**config.mk**
```make
export PLATFORM = asap7
export DESIGN_NAME = chrom_eval_engine
export DESIGN_NICKNAME = d
export VERILOG_FILES = /design/src/rtl/chrom_eval_pkg.sv /design/src/rtl/chrom_eval_err_channel.sv /design/src/rtl/chrom_eval_engine.sv
export SDC_FILE = /design/constraint.sdc
export NUM_CORES = 2
export LEC_CHECK = 0
export BUFFER_PORTS_ARGS = -buffer_cell BUFx4_ASAP7_75t_R
export CAP_MARGIN = 20
export CELL_PAD_IN_SITES_DETAIL_PLACEMENT = 1
export CELL_PAD_IN_SITES_GLOBAL_PLACEMENT = 2
export CORE_AREA = 1 1 65.1 65.3
export CORNER = TC
export CTS_BUF_LIST = BUFx16f_ASAP7_75t_R
export DETAILED_ROUTE_END_ITERATION = 16
export DIE_AREA = 0 0 66.1 66.3
export PLACE_DENSITY_LB_ADDON = 0.1
export SLEW_MARGIN = 20
export SYNTH_ARGS = -nofsm -noshare
export SYNTH_HDL_FRONTEND = slang
export SYNTH_SLANG_ARGS = --single-unit
```
**constraint.sdc**
```tcl
# times in ps, capacitances in fF
create_clock -name iClock -period 3440 [get_ports iClock]
set_input_delay 344 -clock iClock [delete_from_list [all_inputs] [get_ports iClock]]
set_output_delay 344 -clock iClock [all_outputs]
set_load 2 [all_outputs]
```
**src/rtl/chrom_eval_pkg.sv**
```systemverilog
// rtl/chrom_eval_pkg.sv - shared state encoding, defaults and saturating add for the evaluation engine
package chrom_eval_pkg;

  typedef enum logic [2:0] {
    ST_IDLE   = 3'd0,
    ST_CLEAR  = 3'd1,
    ST_SETTLE = 3'd2,
    ST_HOLD   = 3'd3,
    ST_DONE   = 3'd4
  } eval_state_t;

  localparam int DEF_IN_W          = 8;
  localparam int DEF_OUT_W         = 8;
  localparam int DEF_SEQ_DEPTH     = 64;
  localparam int DEF_CNT_W         = 32;
  localparam int DEF_IGNORE_CYCLES = 5;
  localparam int DEF_ADDR_W        = 15;

  // Callers pass their own ceiling so one function serves any counter width up to 64.
  function automatic logic [63:0] sat_add(input logic [63:0] a,
                                          input logic [63:0] b,
                                          input logic [63:0] max_val);
    logic [64:0] s;
    s = {1'b0, a} + {1'b0, b};
    return (s > {1'b0, max_val}) ? max_val : s[63:0];
  endfunction

endpackage

```
**src/rtl/chrom_eval_err_channel.sv**
```systemverilog
// rtl/chrom_eval_err_channel.sv - one output bit: sticky per-vector mismatch flag and saturating error count
module chrom_eval_err_channel
  import chrom_eval_pkg::*;
#(
  parameter int CNT_W = DEF_CNT_W
) (
  input  logic             clk,
  input  logic             rst_n,
  input  logic             clear_sum,
  input  logic             clear_flag,
  input  logic             sample,
  input  logic             mismatch,
  input  logic             commit,
  output logic [CNT_W-1:0] sum,
  output logic [CNT_W-1:0] sum_next
);

  localparam logic [63:0] SAT_MAX = (64'(1) << CNT_W) - 64'(1);

  logic flag;
  logic flag_now;

  // The last HOLD cycle's own sample must count, so commit uses the look-ahead flag.
  assign flag_now = flag | (sample & mismatch);
  assign sum_next = CNT_W'(sat_add(64'(sum), 64'(flag_now), SAT_MAX));

  always_ff @(posedge clk or negedge rst_n) begin
    if (!rst_n) begin
      flag <= 1'b0;
      sum  <= '0;
    end else begin
      if (clear_sum) begin
        sum <= '0;
      end else if (commit) begin
        sum <= sum_next;
      end
      if (clear_flag) begin
        flag <= 1'b0;
      end else begin
        flag <= flag_now;
      end
    end
  end

endmodule

```
**src/rtl/chrom_eval_engine.sv**
```systemverilog
// rtl/chrom_eval_engine.sv - fitness-evaluation sequencer; define CHROM_EVAL_TRACE_EN for the trace stream
module chrom_eval_engine
  import chrom_eval_pkg::*;
#(
  parameter int IN_W          = DEF_IN_W,
  parameter int OUT_W         = DEF_OUT_W,
  parameter int SEQ_DEPTH     = DEF_SEQ_DEPTH,
  parameter int CNT_W         = DEF_CNT_W,
  parameter int IGNORE_CYCLES = DEF_IGNORE_CYCLES,
  parameter int ADDR_W        = DEF_ADDR_W
) (
  input  logic                                  iClock,
  input  logic                                  iResetN,
  input  logic                                  iStart,
  input  logic                                  iAck,
  input  logic [15:0]                           iHoldCycles,
  input  logic [$clog2(SEQ_DEPTH+1)-1:0]        iSeqCount,
  input  logic [CNT_W+$clog2(OUT_W)-1:0]        iMaxErrors,
  input  logic [SEQ_DEPTH-1:0][IN_W-1:0]        iInputSeq,
  input  logic [SEQ_DEPTH-1:0][OUT_W-1:0]       iExpected,
  input  logic [SEQ_DEPTH-1:0][OUT_W-1:0]       iValidMask,
  input  logic [OUT_W-1:0]                      iCircuitOut,
  output logic [IN_W-1:0]                       oCircuitIn,
  output logic                                  oCircuitClear,
  output logic                                  oReady,
  output logic                                  oDone,
  output logic                                  oAborted,
  output logic [OUT_W-1:0][CNT_W-1:0]           oErrorSums,
  output logic [CNT_W+$clog2(OUT_W)-1:0]        oTotalErrors,
  output logic [2:0]                            oState,
  output logic                                  oTraceWr,
  output logic [ADDR_W-1:0]                     oTraceAddr,
  output logic [31:0]                           oTraceData
);

  localparam int SEQ_W = $clog2(SEQ_DEPTH + 1);
  localparam int IDX_W = (SEQ_DEPTH > 1) ? $clog2(SEQ_DEPTH) : 1;
  localparam int TOT_W = CNT_W + $clog2(OUT_W);
  localparam logic [15:0] IGNORE_LIMIT = 16'(IGNORE_CYCLES);

  eval_state_t state, state_next;

  logic [IDX_W-1:0]              index;
  logic [15:0]                   hold_cnt;
  logic [15:0]                   hold_len;
  logic                          last_cycle;
  logic                          last_vec;
  logic                          start_run;
  logic                          settle_en;
  logic                          sample_en;
  logic                          commit;
  logic                          budget_hit;
  logic [OUT_W-1:0]              mismatch;
  logic [OUT_W-1:0][CNT_W-1:0]   sum_next;
  logic [TOT_W-1:0]              total_next;

  assign hold_len   = (iHoldCycles == 16'd0) ? 16'd1 : iHoldCycles;
  assign last_cycle = (hold_cnt == hold_len - 16'd1);
  // An over-range iSeqCount stops at the last stored vector instead of wrapping.
  assign last_vec   = (SEQ_W'(index) == iSeqCount - SEQ_W'(1)) ||
                      (index == IDX_W'(SEQ_DEPTH - 1));
  assign start_run  = (state == ST_IDLE) && iStart;
  assign settle_en  = (state == ST_SETTLE);
  assign sample_en  = (state == ST_HOLD) && (hold_cnt >= IGNORE_LIMIT);
  assign commit     = (state == ST_HOLD) && last_cycle;
  assign mismatch   = (iCircuitOut ^ iExpected[index]) & iValidMask[index];
  assign budget_hit = (iMaxErrors != '0) && (total_next >= iMaxErrors);

  always_comb begin
    total_next   = '0;
    oTotalErrors = '0;
    for (int b = 0; b < OUT_W; b++) begin
      total_next   = total_next + TOT_W'(sum_next[b]);
      oTotalErrors = oTotalErrors + TOT_W'(oErrorSums[b]);
    end
  end

  for (genvar b = 0; b < OUT_W; b++) begin : g_chan
    chrom_eval_err_channel #(
      .CNT_W(CNT_W)
    ) u_chan (
      .clk       (iClock),
      .rst_n     (iResetN),
      .clear_sum (start_run),
      .clear_flag(settle_en),
      .sample    (sample_en),
      .mismatch  (mismatch[b]),
      .commit    (commit),
      .sum       (oErrorSums[b]),
      .sum_next  (sum_next[b])
    );
  end

  always_ff @(posedge iClock or negedge iResetN) begin
    if (!iResetN) begin
      state <= ST_IDLE;
    end else begin
      state <= state_next;
    end
  end

  always_comb begin
    state_next = state;
    case (state)
      ST_IDLE:   if (iStart) state_next = ST_CLEAR;
      ST_CLEAR:  state_next = (iSeqCount == '0) ? ST_DONE : ST_SETTLE;
      ST_SETTLE: state_next = ST_HOLD;
      ST_HOLD: begin
        if (last_cycle) begin
          state_next = (budget_hit || last_vec) ? ST_DONE : ST_SETTLE;
        end
      end
      ST_DONE:   if (iAck) state_next = ST_IDLE;
      default:   state_next = ST_IDLE;
    endcase
  end

  always_ff @(posedge iClock or negedge iResetN) begin
    if (!iResetN) begin
      index      <= '0;
      hold_cnt   <= '0;
      oCircuitIn <= '0;
      oAborted   <= 1'b0;
    end else begin
      case (state)
        ST_IDLE: begin
          if (iStart) begin
            index    <= '0;
            oAborted <= 1'b0;
          end
        end
        ST_SETTLE: begin
          oCircuitIn <= iInputSeq[index];
          hold_cnt   <= '0;
        end
        ST_HOLD: begin
          if (last_cycle) begin
            if (budget_hit) begin
              oAborted <= 1'b1;
            end else if (!last_vec) begin
              index <= index + IDX_W'(1);
            end
          end else begin
            hold_cnt <= hold_cnt + 16'd1;
          end
        end
        default: ;
      endcase
    end
  end

  assign oCircuitClear = (state == ST_CLEAR);
  assign oReady        = (state == ST_IDLE);
  assign oDone         = (state == ST_DONE);
  assign oState        = state;

`ifdef CHROM_EVAL_TRACE_EN
  logic [ADDR_W-1:0] trace_addr;

  always_ff @(posedge iClock or negedge iResetN) begin
    if (!iResetN) begin
      trace_addr <= '0;
    end else if (start_run) begin
      trace_addr <= '0;
    end else if (state == ST_HOLD) begin
      trace_addr <= trace_addr + ADDR_W'(1);
    end
  end

  assign oTraceWr   = (state == ST_HOLD);
  assign oTraceAddr = trace_addr;
  assign oTraceData = {8'(oCircuitIn), 8'(index), 8'(iExpected[index]), 8'(iCircuitOut)};
`else
  assign oTraceWr   = 1'b0;
  assign oTraceAddr = '0;
  assign oTraceData = '0;
`endif

endmodule

```
==> reports/qor.txt <==
Num rows = 237
Library cells used by synthesis = 48
Data required time of the worst path = 3500 ps
Wl on M2 = 18,430 um
Cell occurring most often along the worst timing path = AO21x1
Synth cell count leaders = INVx1, NAND2x1, OA211x2
Final total negative setup slack = 0 ps
Die area = 4382 um^2
Startpoint kind of the worst setup timing path = register
Router iterations before antenna repair = 4
Top cell type's share of synthesized area = 0.1466
Remaining number of nets flagged by the antenna check after routing = 0
Max-slew headroom at the worst pin = 0.09530
Flops & latches, synth = 298
TritonCTS clock tree = done
Post-synthesis instance area = 770.5 um^2
Transition at the pin with the smallest max-transition slack = 289.5 ps
Iteration-0 DRC count of the detailed router = 1,780
Gr ovfl total = 0
Area used by multi-input combinational logic = 550.9 um^2
WS Path Type = reg2reg
Routed length on M3 = 20,990 um
Max-slew violations = 0
Yosys warning total = 1
Pin count of the biggest net entering global routing = 136
Number of inserted filler cells in the final layout = 22,290
Resize count post-CTS = 0
Number of primary I/O pins = 1,960
Predominant post-synthesis flop cell = DFFASRHQNx1
CP Max Fanout = 79
Via count of the first global-routing pass = 71,310
Library cell contributing the largest single delay on the critical path = FAx1
Setup skew after layout = 13.88 ps
Cell at the root of the clock tree = BUFx16f
Run status = finished, final reports clean
Slowest stage delay, CP = 131 ps
Portion of the clock cycle consumed by the worst path in the final layout = 0.5974
Die extent in y = 66.30 um
Area Growth Syn to Fin = 27.80%
Mapped Avg Cell Area = 0.1049 um^2
Routed wirelength normalized by instance count = 5.173 um
Final setup violation count = 0
WL final = 51,340 um
Most instantiated library cell after synthesis = INVx1
Die Wd = 66.10 um
Starting density of the core = 0.1880
H-Tree Depth = 1
Aggregate global-route resource usage = 0.1343
Post-synthesis instance total = 7,343
Fin. Hold Viols = 0
Setup repair after global routing missed its margin = false
Fmax achieved = 486.6 MHz
Number of buffers created by CTS = 22
Clock latency reported for the late side of the worst-skew pair = 89 ps
Portion of the post-synthesis area used by sequential elements = 0.1466
Ratio of routed vias to standard cells = 7.952
Core region area = 4098 um^2
Total inserted antenna cells = 0
Sequential cell area = 113.0 um^2
Number of post-CTS setup repair buffers = 0
Cell type with the largest total area after synthesis = DFFASRHQNx1
Arrival time reported for the critical path endpoint = 2115 ps
Global placement routability congestion = 0.6406
Top cells by area in the synthesized netlist = DFFASRHQNx1, OA211x2, FAx1
Clk slew on worst S/H paths = 17 ps
Number of buffers added on ports = 1,911
First-pass GRT wire length = 65,170 um
Number of hold-repair buffers added at the cts stage = 0
Length of routed M4 wiring = 6713 um
Count of nets after finishing = 11,190
Total of max-cap violations = 0
Type of element capturing the critical path = register
Deepest clock path buffer count = 3
Worst hold path type = reg2reg
Minimum clock period = 2055 ps
Ys async rst share = 1.000
Number of remaining DRC errors = 0
Post-DP HPWL = 43,730 um
Via count = 78,930
Number of sinks on the clock net = 298
Fraction of layout cells with a size suffix above 1 = 0.4144
-- through the flow --
stage / cell area, um^2 / setup slack, ps / hold WS (ps) / instances / utilization
3_5_place_dp: 972.0 / 1383 / 59.67 / 9876 / 0.2372
4_1_cts: 980.9 / 1396 / 59.29 / 9916 / 0.2394
6_report: 984.6 / 1385 / 58.36 / 9925 / 0.2403
2_1_floorplan: 785.5 / 1779 / 54.75 / 7687 / -
5_1_grt: 984.6 / 1320 / 60.33 / 9925 / 0.2403
3_3_place_gp: 972.0 / 1374 / 59.77 / 9876 / 0.2372
-- cell usage in the layout (no fill, tap or decap), types with 7 or more instances in the layout --
cell type / instances
BUFx4: 1910
INVx1: 1522
NAND2x1: 798
OA211x2: 723
AO21x1: 623
OR3x1: 622
FAx1: 385
DFFASRHQNx1: 298
TIEHIx1: 298
OR2x2: 259
AND2x2: 214
XNOR2x2: 208
AND3x1: 187
OA21x2: 154
OAI21x1: 138
OR4x1: 108
NOR2x1: 91
BUFx3: 70
XOR2x2: 66
MAJx2: 53
TIELOx1: 48
AND4x1: 44
AOI21x1: 43
AO22x1: 42
OR5x1: 40
AO221x1: 31
OAI22x1: 29
BUFx16f: 24
BUFx6f: 24
OA31x2: 23
OA22x2: 20
INVx2: 11
NOR3x1: 11
AO21x2: 10
NAND3x1: 10
AOI211x1: 8
AO31x2: 8
BUFx24: 7
-- critical path, delay by kind of cell, from the launching register on --
kind	cells	cell delay (ps)
AND/OR/NAND/NOR	12	643
AO/OA/AOI/OAI	14	529
flip-flops	1	86
buffers and inverters	7	300
adder cells (fa/ha/maj)	4	290
XOR/XNOR	1	30
-- final cells by class --
type | count | share of cell area
clock inverter | 18 | 0.001866
multi-input combinational | 4984 | 0.5595
inverter | 1528 | 0.06813
tap | 713 | 0.02112
timing repair buffer | 2016 | 0.2121
tie | 346 | 0.01537
sequential | 298 | 0.1147
clock buffer | 22 | 0.007167
-- final timing paths --
path,from,end,slack [ps],cells after the start
setup / recovery,index[0],index[1],1385,38
hold / removal,oAborted,oAborted,58,1
setup reg to reg,index[0],index[1],1385,38
hold reg to reg,oAborted,oAborted,58,1
max in group asynchronous,iResetN,g_chan[6].u_chan.sum[18],2963,2
min in group asynchronous,iResetN,g_chan[4].u_chan.sum[10],256,1
-- kinds of logic (layout without fill, tap and decap cells) --
family	count (synthesis)	in the layout	synth area share
buffers and inverters	2059	3584	0.1382
and+or+nand+nor	2389	2389	0.2779
other	2	346	0.0001135
xor gates and xnor gates	276	276	0.05749
DFF	298	298	0.1466
adders and majority gates	438	438	0.1110
AOI/OAI and AO/OA	1881	1881	0.2687
-- per-layer routing --
metal | part of all wire | up-vias | global-route usage
M1 | - | 26750 | -
M2 | 0.36 | 45660 | 0.2723
M3 | 0.41 | 5026 | 0.2341
M4 | 0.13 | 1450 | 0.08374
M5 | 0.10 | 28 | 0.07840
M6 | 0.00099 | 12 | 0.001358
M7 | 0.00025 | - | 0.0002249
-- sequential cells by signal, indices dropped and copies added, names as in the netlist --
name / count
oState: 3
g_chan.u_chan.sum: 256
oAborted: 1
index: 6
g_chan.u_chan.flag: 8
oCircuitIn: 8
hold_cnt: 16
Power is not shown: default switching activity piles up to over one toggle a cycle in this logic, so the estimate is an artifact.
